File: config.mk
export PLATFORM = ihp-sg13g2
export DESIGN_NAME = tow_referee
export DESIGN_NICKNAME = d
export VERILOG_FILES = /design/src/rtl/tow_pkg.sv /design/src/rtl/tow_score_counter.sv /design/src/rtl/tow_referee.sv
export SDC_FILE = /design/constraint.sdc
export NUM_CORES = 1
export LEC_CHECK = 0
export ABC_AREA = 1
export BUFFER_PORTS_ARGS = -buffer_cell sg13g2_buf_2
export CORE_MARGIN = 24
export CORE_UTILIZATION = 51
export CTS_CLUSTER_SIZE = 8
export DETAILED_ROUTE_END_ITERATION = 10
export GPL_TIMING_DRIVEN = 1
export PLACE_DENSITY = 0.83
export SYNTH_ARGS = -nofsm -noshare
export SYNTH_HDL_FRONTEND = slang
export SYNTH_SLANG_ARGS = --single-unit
File: constraint.sdc
create_clock -name clk -period 1.05 [get_ports clk]
set_clock_uncertainty 0.05 [all_clocks]
set_input_delay 0.105 -clock clk [delete_from_list [all_inputs] [get_ports clk]]
set_output_delay 0.105 -clock clk [all_outputs]
set_load 0.02 [all_outputs]
File: src/rtl/tow_pkg.sv
// Shared types and constants for the Tug of War referee.
package tow_pkg;
    typedef enum logic [1:0] {
        PLAY       = 2'd0,
        HOLD       = 2'd1,
        MATCH_OVER = 2'd2
    } ref_state_t;

    localparam logic [1:0] NO_WIN = 2'b00;
    localparam logic [1:0] P1_WIN = 2'b01;
    localparam logic [1:0] P2_WIN = 2'b10;

    localparam int SCORE_W = 4;
endpackage

File: src/rtl/tow_score_counter.sv
// Per-player round counter: increments on a round win and saturates at WIN_SCORE.
module tow_score_counter
    import tow_pkg::*;
#(
    parameter int WIN_SCORE = 7
) (
    input  logic               clk,
    input  logic               clear,
    input  logic               inc,
    output logic [SCORE_W-1:0] count
);

    always_ff @(posedge clk) begin
        if (clear) begin
            count <= '0;
        end else if (inc && (count < SCORE_W'(WIN_SCORE))) begin
            count <= count + 1'b1;
        end
    end

endmodule

File: src/rtl/tow_referee.sv
// Round/match controller: moves the rope light, awards rounds, holds the display,
// and ends the match when a player reaches WIN_SCORE.
module tow_referee
    import tow_pkg::*;
#(
    parameter int NUM_LIGHTS  = 9,
    parameter int WIN_SCORE   = 7,
    parameter int HOLD_CYCLES = 4
) (
    input  logic                  clk,
    input  logic                  reset,
    input  logic                  press1,
    input  logic                  press2,
    output logic [NUM_LIGHTS-1:0] lights,
    output logic [SCORE_W-1:0]    score1,
    output logic [SCORE_W-1:0]    score2,
    output logic [1:0]            round_win,
    output logic                  match_over
);

    localparam int PW = $clog2(NUM_LIGHTS);
    localparam int HW = (HOLD_CYCLES > 1) ? $clog2(HOLD_CYCLES) : 1;
    localparam logic [PW-1:0] CENTER = PW'((NUM_LIGHTS - 1) / 2);
    localparam logic [PW-1:0] LAST   = PW'(NUM_LIGHTS - 1);
    localparam logic [NUM_LIGHTS-1:0] ONE = NUM_LIGHTS'(1);

    ref_state_t            state_q, state_d;
    logic [PW-1:0]         pos_q, pos_d;
    logic [HW-1:0]         hold_q, hold_d;
    logic [NUM_LIGHTS-1:0] lights_d;
    logic [1:0]            round_win_d;
    logic                  match_over_d;
    logic                  inc1, inc2;
    logic [SCORE_W-1:0]    winner_score;

    // Scores are already updated by the time HOLD expires, so compare the stored value.
    assign winner_score = (round_win == P1_WIN) ? score1 : score2;

    always_comb begin
        state_d      = state_q;
        pos_d        = pos_q;
        hold_d       = hold_q;
        lights_d     = lights;
        round_win_d  = round_win;
        match_over_d = match_over;
        inc1         = 1'b0;
        inc2         = 1'b0;

        case (state_q)
            PLAY: begin
                if (press1 && !press2) begin
                    if (pos_q == '0) begin
                        inc1        = 1'b1;
                        round_win_d = P1_WIN;
                    end else begin
                        pos_d = pos_q - 1'b1;
                    end
                end else if (press2 && !press1) begin
                    if (pos_q == LAST) begin
                        inc2        = 1'b1;
                        round_win_d = P2_WIN;
                    end else begin
                        pos_d = pos_q + 1'b1;
                    end
                end

                if (inc1 || inc2) begin
                    state_d  = HOLD;
                    hold_d   = HW'(HOLD_CYCLES - 1);
                    lights_d = '0;
                end else begin
                    lights_d = ONE << pos_d;
                end
            end

            HOLD: begin
                lights_d = '0;
                if (hold_q == '0) begin
                    if (winner_score == SCORE_W'(WIN_SCORE)) begin
                        state_d      = MATCH_OVER;
                        match_over_d = 1'b1;
                    end else begin
                        state_d     = PLAY;
                        pos_d       = CENTER;
                        round_win_d = NO_WIN;
                        lights_d    = ONE << CENTER;
                    end
                end else begin
                    hold_d = hold_q - 1'b1;
                end
            end

            MATCH_OVER: begin
                lights_d = '0;
            end

            default: begin
                state_d = PLAY;
            end
        endcase
    end

    always_ff @(posedge clk) begin
        if (reset) begin
            state_q    <= PLAY;
            pos_q      <= CENTER;
            hold_q     <= '0;
            lights     <= ONE << CENTER;
            round_win  <= NO_WIN;
            match_over <= 1'b0;
        end else begin
            state_q    <= state_d;
            pos_q      <= pos_d;
            hold_q     <= hold_d;
            lights     <= lights_d;
            round_win  <= round_win_d;
            match_over <= match_over_d;
        end
    end

    tow_score_counter #(.WIN_SCORE(WIN_SCORE)) u_score1 (
        .clk   (clk),
        .clear (reset),
        .inc   (inc1),
        .count (score1)
    );

    tow_score_counter #(.WIN_SCORE(WIN_SCORE)) u_score2 (
        .clk   (clk),
        .clear (reset),
        .inc   (inc2),
        .count (score2)
    );

endmodule
# Word-level counts from Yosys, hierarchy flattened
# Cells that the tools add are included.
[totals] word_cells=82 input_bits=4 out_inout_bits=20 reg_bits=28
[classes] n_shift=1 mux=36 n_eq_ne=12 n_reduce_logical=17 addsub=5 bitwise_logic=1 order_cmp=2
[op_table] cell="4-bit two-way mux" count=8
[op_table] cell="9-bit case mux with 3 select lines" count=1
[op_table] cell="2-bit two-way mux" count=11
[op_table] cell="4-bit by 1-bit adder with 4-bit output (second input constant)" count=3
[op_table] cell="3-bit AND reduction" count=4
[op_table] cell="5-bit two-way mux" count=2
[op_table] cell="1-bit two-way mux" count=9
[op_table] cell="9-bit two-way mux" count=1
[op_table] cell="3-bit inequality test (second input constant)" count=3
[op_table] cell="1-bit by 4-bit << shifter with 9-bit output (first input constant)" count=1
[op_table] cell="4-bit by 3-bit < comparator with 1-bit output (second input constant)" count=2
[op_table] cell="2-bit inequality test (second input constant)" count=4
[op_table] cell="2-bit case mux with 2 select lines" count=2
[op_table] cell="4-bit case mux with 2 select lines" count=1
[op_table] cell="2-bit case mux with 3 select lines" count=1
[op_table] cell="6-bit AND reduction" count=1
[op_table] cell="2-bit by 1-bit equality test with 1-bit output (second input constant)" count=2
[op_table] cell="4-bit by 3-bit equality test with 1-bit output (second input constant)" count=1
[op_table] cell="4-bit equality test (second input constant)" count=1
[op_table] cell="1-bit logical AND" count=4
[op_table] cell="2-bit zero test" count=2
[op_table] cell="4-bit zero test" count=1
[op_table] cell="4-bit by 1-bit subtractor with 4-bit output (second input constant)" count=1
[op_table] cell="3-bit nonzero test" count=1
[op_table] cell="6 further kinds" count=7

# Logic depth before layout (Yosys ltp)
# Gate-level depths: netlist of run 1.
[depth] word_depth=8 mapped_depth=10 ltp_nobuf=10

# Cells and area by module
# Synthesis of run 1 repeated with hierarchy kept, for this count alone.
[hier_totals] hier_cells=210 hier_area_um2=2863.1
[modules_own_cells] mod="tow_referee" n_inst=1 area_per_inst_um2=2159.1 seq_area_each_um2=979.8 cells_each=164
[modules_own_cells] mod="tow_score_counter" n_inst=2 area_per_inst_um2=352.0 seq_area_each_um2=196.0 cells_each=23

# Least setup slack after synthesis of run 1
# Ideal clock, no wire load.
[synth_timing] kind="register to register" startpoint="register pos_q[0]" endpoint="register lights[2]" path_stages_with_launch=10 setup_ps=124 n_path_buf=0 synth_period_minus_slack_ps=1032 t_arrival_ps=858 slack_ps=18 required_ps=876 cell_sequence="dfrbpq_1 nor2_2 nand3_1 nand2_1 nand3_1 nand2_2 inv_2 nor2_2 nand2_1 a21oi_2"
[synth_via] elab_chain_cells=8 word_cells_on_any_way=20 classes_between="add/sub: 2; eq/ne: 1; shift: 1; mux: 14; reduce/logical: 2"
[synth_lines] item="start, declared" line_no="tow_referee.sv:28" text="logic [PW-1:0] pos_q, pos_d;"
[synth_lines] item="start signal, assigned" line_no="tow_referee.sv:113" text="pos_q <= pos_d;"
[synth_lines] item="4-bit by 1-bit adder with 4-bit output / 4-bit equality test (equally long branches)" line_no="tow_referee.sv:63, tow_referee.sv:59"
[synth_lines] item="4-bit two-way mux / 1-bit two-way mux (equally long branches)" line_no="tow_referee.sv:59" text="if (pos_q == LAST) begin"
[synth_lines] item="4-bit two-way mux / 1-bit two-way mux (equally long branches)" line_no="tow_referee.sv:58" text="end else if (press2 && !press1) begin"
[synth_lines] item="4-bit two-way mux / 1-bit two-way mux (equally long branches)" line_no="tow_referee.sv:51" text="if (press1 && !press2) begin"
[synth_lines] item="4-bit two-way mux / 1-bit two-way mux (equally long branches)" line_no="tow_referee.sv:49" text="case (state_q)"
[synth_lines] item="1-bit by 4-bit << shifter with 9-bit output / 1-bit logical OR (equally long branches)" line_no="tow_referee.sv:72, tow_referee.sv:67"
[synth_lines] item="9-bit two-way mux (*)" line_no="tow_referee.sv:67" text="if (inc1 || inc2) begin"
[synth_lines] item="9-bit case mux with 3 select lines (*)" line_no="tow_referee.sv:49"
[synth_lines] item="end signal, assigned" line_no="tow_referee.sv:108" text="lights <= ONE << CENTER;"
[synth_lines] item="end signal, assigned" line_no="tow_referee.sv:115" text="lights <= lights_d;"
[synth_lines] item="end, declared" line_no="tow_referee.sv:14" text="output logic [NUM_LIGHTS-1:0] lights,"
# Mark *: on every way between the ends. The rest lies on a longest branch, timed or not. The select of a mux whose other input is x is not followed.
# A chain may end at the register's enable or synchronous reset.

# Worst setup path in the final report of run 1
[layout_timing] startpoint="register pos_q[0]" endpoint="register u_score1.count[1]"
[layout_via] elab_chain_cells=6
[layout_lines] item="4-bit zero test" line_no="tow_referee.sv:52" text="if (pos_q == '0) begin"
[layout_lines] item="1-bit two-way mux" line_no="tow_referee.sv:52"
[layout_lines] item="1-bit two-way mux" line_no="tow_referee.sv:51"
[layout_lines] item="1-bit two-way mux (2 in series)" line_no="tow_referee.sv:49"
[layout_lines] item="1-bit logical AND" line_no="tow_score_counter.sv:16" text="end else if (inc && (count < SCORE_W'(WIN_SCORE))) begin"
[layout_lines] item="end signal, assigned" line_no="tow_score_counter.sv:17" text="count <= count + 1'b1;"
[layout_lines] item="end, declared" line_no="tow_score_counter.sv:10" text="output logic [SCORE_W-1:0] count"
# Every way passes these cells. The select of a mux whose other input is x is not followed.

==> results of run 1 <==
## logic make-up after synthesis
group | count (synthesis) | share of synthesized area (%)
AND/OR/NAND/NOR | 109 | 32.3
AO/OA/AOI/OAI | 35 | 11.9
buffers and inverters | 32 | 6.72
flip-flops | 28 | 48.8
other | 1 | 0.258
## stage by stage
step | setup WS (ps) | area [µm²] | TNS, ps | power, µW
final | -164 | 3900 | -2670 | 2180
after global routing | -248 | 3900 | -4590 | 2250
after CTS | -117 | 3760 | -1620 | 2160
after detailed placement | -114 | 3490 | -1330 | 1750
after global placement | -62.3 | 3490 | -545 | 1740
after floorplan | 17.8 | 3000 | 0 | 1660
## sequential cells by signal, indices dropped and copies added (netlist names)
name and cells:
lights 9, pos_q 4, u_score1.count 4, u_score2.count 4, hold_q 2, round_win 2, state_q 2, match_over 1
## cell type report
| cell class | count | area [µm²] | area share (%) |
|---|---|---|---|
| tie cells | 28 | 203 | 5.20 |
| inverters | 28 | 165 | 4.23 |
| flip-flops and latches | 28 | 1380 | 35.3 |
| clock buffers | 5 | 72.6 | 1.86 |
| repair buffers | 87 | 699 | 17.9 |
| multi-input cells | 144 | 1390 | 35.5 |
## worst paths after layout
kind                                          to  depth (start not counted)
hold reg to reg   u_score2.count[2]$_SDFFE_PP0P_                          2
setup reg to reg  u_score1.count[1]$_SDFFE_PP0P_                          9
hold / removal         round_win[0]$_SDFFE_PP0P_                          2
setup / recovery  u_score1.count[1]$_SDFFE_PP0P_                          9
## cell usage after synthesis
library cell	n
and2_1	1
nand3b_1	1
nand2_1	49
nor3_2	1
a21oi_2	2
nor2_1	18
tiehi	1
o21ai_1	7
and3_1	1
nor3_1	7
nor2_2	9
a21oi_1	25
nor2b_1	3
inv_1	26
inv_4	1
nand3_1	13
nand2b_1	1
inv_2	1
buf_1	4
dfrbpq_1	28
a221oi_1	1
nand2_2	5
## per-layer routing
metal	vias up	track usage, %
Metal1	879	-
Metal2	704	15.7
Metal3	39	8.20
Metal4	0	0.290
Metal5	-	0
## power groups by stage
stage               Combinational [µW]  Clock (µW)  Sequential [µW]
floorplan                          133           0             1530
global placement                   224           0             1520
detailed placement                 228           0             1520
CTS                                256         402             1500
global route                       315         435             1500
finish                             283         399             1500
## timing repair
action	in CTS	in global routing
pin swaps	17	12
setup buffers	13	9
gates cloned	0	0
gates resized for setup	25	22
endpoints found under the setup margin	22	26
hold endpoints to repair	0	0
## layout by cell type (no fill, tap or decap), types with 2 or more instances in the layout
| cell | netlist | layout |
|---|---|---|
| buf_4 | 0 | 6 |
| buf_2 | 0 | 33 |
| a21oi_1 | 25 | 15 |
| nand2_2 | 5 | 19 |
| inv_1 | 26 | 23 |
| nor2_1 | 18 | 14 |
| inv_2 | 1 | 4 |
| buf_1 | 4 | 53 |
| dfrbpq_2 | 0 | 4 |
| o21ai_1 | 7 | 7 |
| tiehi | 1 | 28 |
| nor2b_1 | 3 | 2 |
| a21oi_2 | 2 | 12 |
| dfrbpq_1 | 28 | 24 |
| nand2_1 | 49 | 35 |
| nand3_1 | 13 | 13 |
| nor2_2 | 9 | 13 |
| nor3_1 | 7 | 4 |
| nor3_2 | 1 | 4 |
==> impl_metrics.env, run 1 <==
export IMPL_status="complete, but fails checks"
export IMPL_violations="negative setup slack"
export IMPL_clk_latency_ps=200
export IMPL_crit_family="simple AND/OR/NAND/NOR gates"
export IMPL_dieWidth_um=122
export IMPL_grt_remaining_overflow=0
export IMPL_wl_per_cell_um=19.0
export IMPL_place_congestion=0.467
export IMPL_endpoint_kind="flop"
export IMPL_synth_seq_cells=28
export IMPL_htree_num_levels=2
export IMPL_die_height_um=122
export IMPL_cts_buffers=5
export IMPL_finalNonFillerCells=320
export IMPL_cpPeakStageDelay_ps=200
export IMPL_clkTransAtPathRegs_ps=50
export IMPL_cts_sinks=28
export IMPL_reg2reg_slack_ps=-160
export IMPL_p_sw_uw=414
export IMPL_place_hpwl_mm=4.41
export IMPL_utilization_pct=77.6
export IMPL_path_class="flop to flop"
export IMPL_avgViaCountPerCell=5.07
export IMPL_critPathMaxFanout=4
export IMPL_worst_pin_slew_ps=213
export IMPL_core_area_um2=5030
export IMPL_power_density_nw_per_um2=559
export IMPL_timing_rr_start="pos_q[0]$_SDFFE_PP0P_"
export IMPL_root_buffer="buf_4"
export IMPL_drc=0
export IMPL_tritoncts="done"
export IMPL_yosysWarnings=1
export IMPL_syn_avg_cell_area_um2=13.7
export IMPL_metal2_length_mm=3.49
export IMPL_p_int_uw=1770
export IMPL_setup_slack_ps=-164
export IMPL_io_pins=24
export IMPL_drt_pass1_iter_count=4
export IMPL_syn_to_final_growth_pct=39.0
export IMPL_wl_metal4_um=210
export IMPL_critPathBufInv=2
export IMPL_top_layer_used="Metal4"
export IMPL_cp_arrival_ps=1230
export IMPL_grt_pass1_wl_mm=9.54
export IMPL_whs_ps=28.7
export IMPL_fill_cells=222
export IMPL_grt_max_degree=9
export IMPL_combPwrFrac_pct=13.0
export IMPL_hold_class="input port to flop"
export IMPL_finalHoldViolations=0
export IMPL_tap_cells=0
export IMPL_num_antenna_cells=0
export IMPL_drv_fanout=0
export IMPL_synthCells=205
export IMPL_nets=326
export IMPL_path_cells="nor2_2, nand3_1, buf_2, nor2_2, buf_2, nand2_2, nor2_2, nor2_1, nor3_1"
export IMPL_antenna_found_initial=0
export IMPL_metal3_length_mm=2.37
export IMPL_drv_cap=0
export IMPL_fmax_mhz=824
export IMPL_ant_nets=0
export IMPL_ys_seq_area_share_pct=48.8
export IMPL_clockPowerShare_pct=18.3
export IMPL_swShare_pct=19.0
export IMPL_finalCriticalPeriod_ps=1210
export IMPL_p_leak_uw=0.0931
export IMPL_seq_power_share_pct=68.8
export IMPL_critical_path_required_ps=1060
export IMPL_drive_gt1_share_pct=30.3
export IMPL_critPathLaunch="pos_q[0]$_SDFFE_PP0P_"
export IMPL_final_setup_viol_count=23
export IMPL_ys_top_cells_by_area="dfrbpq_1, nand2_1, a21oi_1"
export IMPL_synth_distinct_cells=22
export IMPL_synth_largest_area_cell="dfrbpq_1"
export IMPL_drtIter0Drc=115
export IMPL_vias=1622
export IMPL_crit_slowest_cell="dfrbpq_2"
export IMPL_rows=18
export IMPL_ir_drop_mv=4.29
export IMPL_start_util_pct=55.8
export IMPL_slew_headroom_pct=91.5
export IMPL_syn_area_um2=2810
export IMPL_cp_common_cell="nor2_2"
export IMPL_start_kind="flop"
export IMPL_slew_viol_final=0
export IMPL_rsz0062_at_grt="true"
export IMPL_synth_top_cell_area_share_pct=48.8
export IMPL_grt_util_all_layers_pct=5.82
export IMPL_dpl_cell_count=293
export IMPL_hp_start="reset"
export IMPL_wirelength_mm=6.07
export IMPL_clk_path_buf_depth=2
export IMPL_die_area_um2=14900
export IMPL_post_route_period_util_pct=116
export IMPL_cts_hold_buffers_added=0
export IMPL_port_buffers=23
export IMPL_grt_pass1_vias=1633
Power figures use the tool's default switching activity.
==> run 2: changes to the inputs <==
--- a/config.mk
+++ b/config.mk
@@ -7,7 +7,7 @@
 export LEC_CHECK = 0
 export ABC_AREA = 1
 export BUFFER_PORTS_ARGS = -buffer_cell sg13g2_buf_2
-export CORE_MARGIN = 24
+export CORE_MARGIN = 20
 export CORE_UTILIZATION = 51
 export CTS_CLUSTER_SIZE = 8
 export DETAILED_ROUTE_END_ITERATION = 10
==> impl_metrics.env, run 2 (synthesized netlist as in run 1, its figures left out) <==
export IMPL_root_buffer="buf_4"
export IMPL_io_pins=24
export IMPL_endpoint_kind="flop"
export IMPL_clk_latency_ps=200
export IMPL_htree_num_levels=2
export IMPL_mostFrequentLayoutCell="buf_1"
export IMPL_cts_sinks=28
export IMPL_start_kind="flop"
export IMPL_path_class="flop to flop"
export IMPL_rsz0062_at_grt="true"
export IMPL_layout_common_cells="buf_1, buf_2, nand2_1, tiehi, dfrbpq_1"
export IMPL_drv_fanout=0
export IMPL_metal3_length_mm=2.29
export IMPL_grt_max_degree=9
export IMPL_status="complete, but fails checks"
export IMPL_cts_buffers=5
export IMPL_dp_slack_ps=-150
export IMPL_port_buffers=23
export IMPL_drv_cap=0
export IMPL_critPathMaxFanout=4
export IMPL_dpl_cell_count=293
export IMPL_wl_per_cell_um=18.4
export IMPL_place_area_um2=3490
export IMPL_die_height_um=114
export IMPL_tritoncts="done"
export IMPL_p_leak_uw=0.0886
export IMPL_drt_pass1_iter_count=4
export IMPL_hold_class="input port to flop"
export IMPL_drc=0
export IMPL_fmax_mhz=817
export IMPL_critical_path_required_ps=1070
export IMPL_ir_drop_mv=7.09
export IMPL_core_area_um2=5030
export IMPL_post_route_period_util_pct=117
export IMPL_tap_cells=0
export IMPL_grt_pass1_vias=1592
export IMPL_dieWidth_um=114
export IMPL_drtIter0Drc=83
export IMPL_grt_pass1_wl_mm=8.91
export IMPL_avgViaCountPerCell=4.98
export IMPL_ant_nets=0
export IMPL_slew_viol_final=0
export IMPL_place_hpwl_mm=4.27
export IMPL_grt_remaining_overflow=0
export IMPL_syn_to_final_growth_pct=39.7
export IMPL_die_area_um2=13000
export IMPL_metal2_length_mm=3.41
export IMPL_final_setup_viol_count=23
export IMPL_whs_ps=49.3
export IMPL_utilization_pct=78.0
export IMPL_drive_gt1_share_pct=32.7
export IMPL_regMostFlops="lights"
export IMPL_clkTransAtPathRegs_ps=50
export IMPL_antenna_found_initial=0
export IMPL_finalCriticalPeriod_ps=1220
export IMPL_wirelength_mm=5.85
export IMPL_num_antenna_cells=0
export IMPL_worst_pin_slew_ps=187
export IMPL_finalNonFillerCells=318
export IMPL_vias=1583
export IMPL_finalHoldViolations=0
export IMPL_wl_metal4_um=151
export IMPL_cts_hold_buffers_added=0
export IMPL_cp_arrival_ps=1240
export IMPL_slew_headroom_pct=92.5
export IMPL_stdcell_area_um2=3920
export IMPL_setup_slack_ps=-174
export IMPL_largest_reg_flops=9
export IMPL_fill_cells=235
export IMPL_power_density_nw_per_um2=558
export IMPL_clk_path_buf_depth=2
export IMPL_grt_util_all_layers_pct=6.23
export IMPL_start_util_pct=55.8
export IMPL_nets=324
export IMPL_rows=18
export IMPL_place_congestion=0.472
export IMPL_violations="negative setup slack"
## run 2: area by class of cell
class / instances / area (µm²) / share of cell area [%]
clock buffers: 5 / 72.6 / 1.85
inverters: 28 / 169 / 4.30
repair buffers: 85 / 684 / 17.4
multi-input cells: 144 / 1420 / 36.2
tie cells: 28 / 203 / 5.18
flip-flops and latches: 28 / 1380 / 35.0
## run 2: path summary, 6_finish.rpt
| kind | from | endpoint | slack, ps | depth (start not counted) |
|---|---|---|---|---|
| max | pos_q[0]$_SDFFE_PP0P_ | lights[2]$_SDFFE_PP0P_ | -170 | 10 |
| max reg2reg | pos_q[0]$_SDFFE_PP0P_ | lights[2]$_SDFFE_PP0P_ | -170 | 10 |
| min | reset | hold_q[1]$_SDFFE_PP0P_ | 50 | 2 |
| min reg2reg | u_score2.count[3]$_SDFFE_PP0P_ | u_score2.count[3]$_SDFFE_PP0P_ | 250 | 2 |
## run 2: timing repair
item                       CTS  global route
gates resized for setup     18            35
setup endpoints to repair   22            26
setup buffers               11            10
pin swaps                   13            27
## run 2: routing by layer
layer,vias up,GRT usage (%),share of wire [%]
Metal1,873,-,-
Metal2,674,16.8,58
Metal3,36,9.11,39
Metal4,0,0,2.6
Metal5,-,0,0
## run 2: metrics by stage
stage                     setup TNS (ps)  power, µW
after global routing               -4970       2260
after floorplan                        0       1660
after CTS                          -2100       2160
final                              -3030       2190
after global placement             -1140       1740
after detailed placement           -1770       1750
## run 2: power by group
part / total (µW) / internal (µW) / switching (µW)
combinational: 296 / 114 / 182
clock: 393 / 176 / 217
sequential: 1500 / 1480 / 15.8
## run 2: critical path, stage by stage (launching register included)
cell and delay (ps):
dfrbpq_2 200, nor2_2 80, buf_2 90, nand2_2 50, o21ai_1 160, nand2_1 90, nand2b_1 70, nand2_2 60
nor2_2 120, nand2_2 70, a21oi_2 60
==> run 3: changes to the inputs <==
--- a/config.mk
+++ b/config.mk
@@ -7,12 +7,14 @@
 export LEC_CHECK = 0
 export ABC_AREA = 1
 export BUFFER_PORTS_ARGS = -buffer_cell sg13g2_buf_2
+export CELL_PAD_IN_SITES_DETAIL_PLACEMENT = 0
+export CELL_PAD_IN_SITES_GLOBAL_PLACEMENT = 2
 export CORE_MARGIN = 20
-export CORE_UTILIZATION = 51
+export CORE_UTILIZATION = 32
 export CTS_CLUSTER_SIZE = 8
 export DETAILED_ROUTE_END_ITERATION = 10
 export GPL_TIMING_DRIVEN = 1
-export PLACE_DENSITY = 0.83
+export PLACE_DENSITY = 0.82
 export SYNTH_ARGS = -nofsm -noshare
 export SYNTH_HDL_FRONTEND = slang
 export SYNTH_SLANG_ARGS = --single-unit
==> impl_metrics.env, run 3 (synthesized netlist as in run 1, its figures left out) <==
export IMPL_num_antenna_cells=0
export IMPL_rows=24
export IMPL_drc=0
export IMPL_critPathMaxFanout=4
export IMPL_drive_gt1_share_pct=29.5
export IMPL_stdcell_area_um2=3830
export IMPL_start_util_pct=33.2
export IMPL_slew_headroom_pct=92.9
export IMPL_cp_arrival_ps=1210
export IMPL_combPwrFrac_pct=12.6
export IMPL_drv_fanout=0
export IMPL_die_area_um2=17900
export IMPL_cpPeakStageDelay_ps=200
export IMPL_layout_common_cells="buf_1, nand2_1, buf_2, tiehi, dfrbpq_1"
export IMPL_largest_reg_flops=9
export IMPL_grt_pass1_vias=1553
export IMPL_critPathBufInv=3
export IMPL_power_density_nw_per_um2=568
export IMPL_critical_path_required_ps=1070
export IMPL_drtIter0Drc=40
export IMPL_path_class="flop to flop"
export IMPL_place_congestion=0.491
export IMPL_core_area_um2=8450
export IMPL_grt_pass1_wl_mm=8.73
export IMPL_vias=1523
export IMPL_start_kind="flop"
export IMPL_port_buffers=23
export IMPL_place_hpwl_mm=4.46
export IMPL_p_sw_uw=407
export IMPL_crit_family="simple AND/OR/NAND/NOR gates"
export IMPL_ant_nets=0
export IMPL_metal3_length_mm=2.36
export IMPL_antenna_found_initial=0
export IMPL_grt_remaining_overflow=0
export IMPL_endpoint_kind="flop"
export IMPL_violations="negative setup slack"
export IMPL_hold_class="input port to flop"
export IMPL_crit_slowest_cell="dfrbpq_2"
export IMPL_avgViaCountPerCell=4.88
export IMPL_cts_hold_buffers_added=0
export IMPL_dp_slack_ps=-136
export IMPL_tap_cells=0
export IMPL_drv_cap=0
export IMPL_grt_max_degree=9
export IMPL_ir_drop_mv=4.77
export IMPL_syn_to_final_growth_pct=36.2
export IMPL_clockPowerShare_pct=18.5
export IMPL_regMostFlops="lights"
export IMPL_root_buffer="buf_4"
export IMPL_status="complete, but fails checks"
export IMPL_power_uw=2170
export IMPL_htree_num_levels=2
export IMPL_wl_per_cell_um=18.0
export IMPL_whs_ps=50.7
export IMPL_io_pins=24
export IMPL_cts_buffers=5
export IMPL_post_route_period_util_pct=114
export IMPL_utilization_pct=45.3
export IMPL_drt_pass1_iter_count=4
export IMPL_die_height_um=134
export IMPL_cts_sinks=28
export IMPL_place_area_um2=3490
export IMPL_dieWidth_um=134
export IMPL_finalHoldViolations=0
export IMPL_metal2_length_mm=3.17
export IMPL_wl_metal4_um=83
export IMPL_seq_power_share_pct=68.9
export IMPL_fmax_mhz=839
export IMPL_finalCriticalPeriod_ps=1190
export IMPL_clk_latency_ps=190
export IMPL_path_cells="nor2_2, buf_1, nand3_1, buf_4, nand2_2, nand3_1, nand2_2, inv_2, nor2_2, nand2_1, a21oi_1"
export IMPL_rsz0062_at_grt="true"
export IMPL_fill_cells=582
export IMPL_top_layer_used="Metal4"
export IMPL_tritoncts="done"
export IMPL_final_setup_viol_count=22
export IMPL_p_leak_uw=0.294
export IMPL_swShare_pct=18.7
export IMPL_wirelength_mm=5.61
export IMPL_p_int_uw=1770
export IMPL_clkTransAtPathRegs_ps=50
export IMPL_slew_viol_final=0
export IMPL_grt_util_all_layers_pct=4.31
export IMPL_worst_pin_slew_ps=179
export IMPL_mostFrequentLayoutCell="buf_1"
export IMPL_clk_path_buf_depth=2
export IMPL_setup_slack_ps=-142
export IMPL_nets=318
[run 3: cell types whose count changed in the layout (fill, tap and decap cells not counted), moves of 2 or more]
cell | before | now
nor3_2 | 6 | 4
buf_1 | 51 | 45
a21oi_1 | 14 | 17
a21oi_2 | 13 | 10
nor3_1 | 2 | 4
nand2_1 | 31 | 37
nand2_2 | 23 | 17
[run 3: metal layers]
| metal | up-vias | GRT usage, % |
|---|---|---|
| Metal3 | 12 | 6.85 |
| Metal5 | - | 0 |
| Metal2 | 648 | 10.9 |
| Metal4 | 0 | 0 |
| Metal1 | 863 | - |
[run 3: repair_timing]
item | 4_1_cts | 5_1_grt
endpoints found under the setup margin | 22 | 26
pin swaps | 4 | 17
gates resized for setup | 10 | 29
setup buffers | 3 | 13
cloned | 0 | 0
[run 3: worst paths after layout]
check | from | to | slack, ps | cells past startpoint
setup reg to reg | pos_q[0]$_SDFFE_PP0P_ | lights[6]$_SDFFE_PP0P_ | -140 | 11
setup / recovery | pos_q[0]$_SDFFE_PP0P_ | lights[6]$_SDFFE_PP0P_ | -140 | 11
hold / removal | reset | u_score2.count[2]$_SDFFE_PP0P_ | 50 | 2
hold reg to reg | match_over$_SDFFE_PP0P_ | match_over$_SDFFE_PP0P_ | 250 | 2
[run 3: metrics by stage]
| stage | cells | setup TNS (ps) |
|---|---|---|
| after floorplan | 232 | 0 |
| after global placement | 292 | -1140 |
| after detailed placement | 292 | -1760 |
| after CTS | 299 | -1360 |
| after global routing | 312 | -3980 |
| final | 312 | -2200 |
[run 3: layout make-up]
| cell class | instances | area, µm² | area share, % |
|---|---|---|---|
| clock buffer | 5 | 72.6 | 1.90 |
| inverter | 28 | 167 | 4.36 |
| multi-input combinational | 144 | 1370 | 35.8 |
| sequential | 28 | 1380 | 35.9 |
| tie | 28 | 203 | 5.31 |
| timing repair buffer | 79 | 640 | 16.7 |
[run 3: power groups by stage]
stage               sequential [µW]  clock [µW]  combinational, µW
floorplan                      1530           0                133
global placement               1520           0                230
detailed placement             1520           0                229
CTS                            1500         423                235
global route                   1500         455                303
finish                         1500         402                274
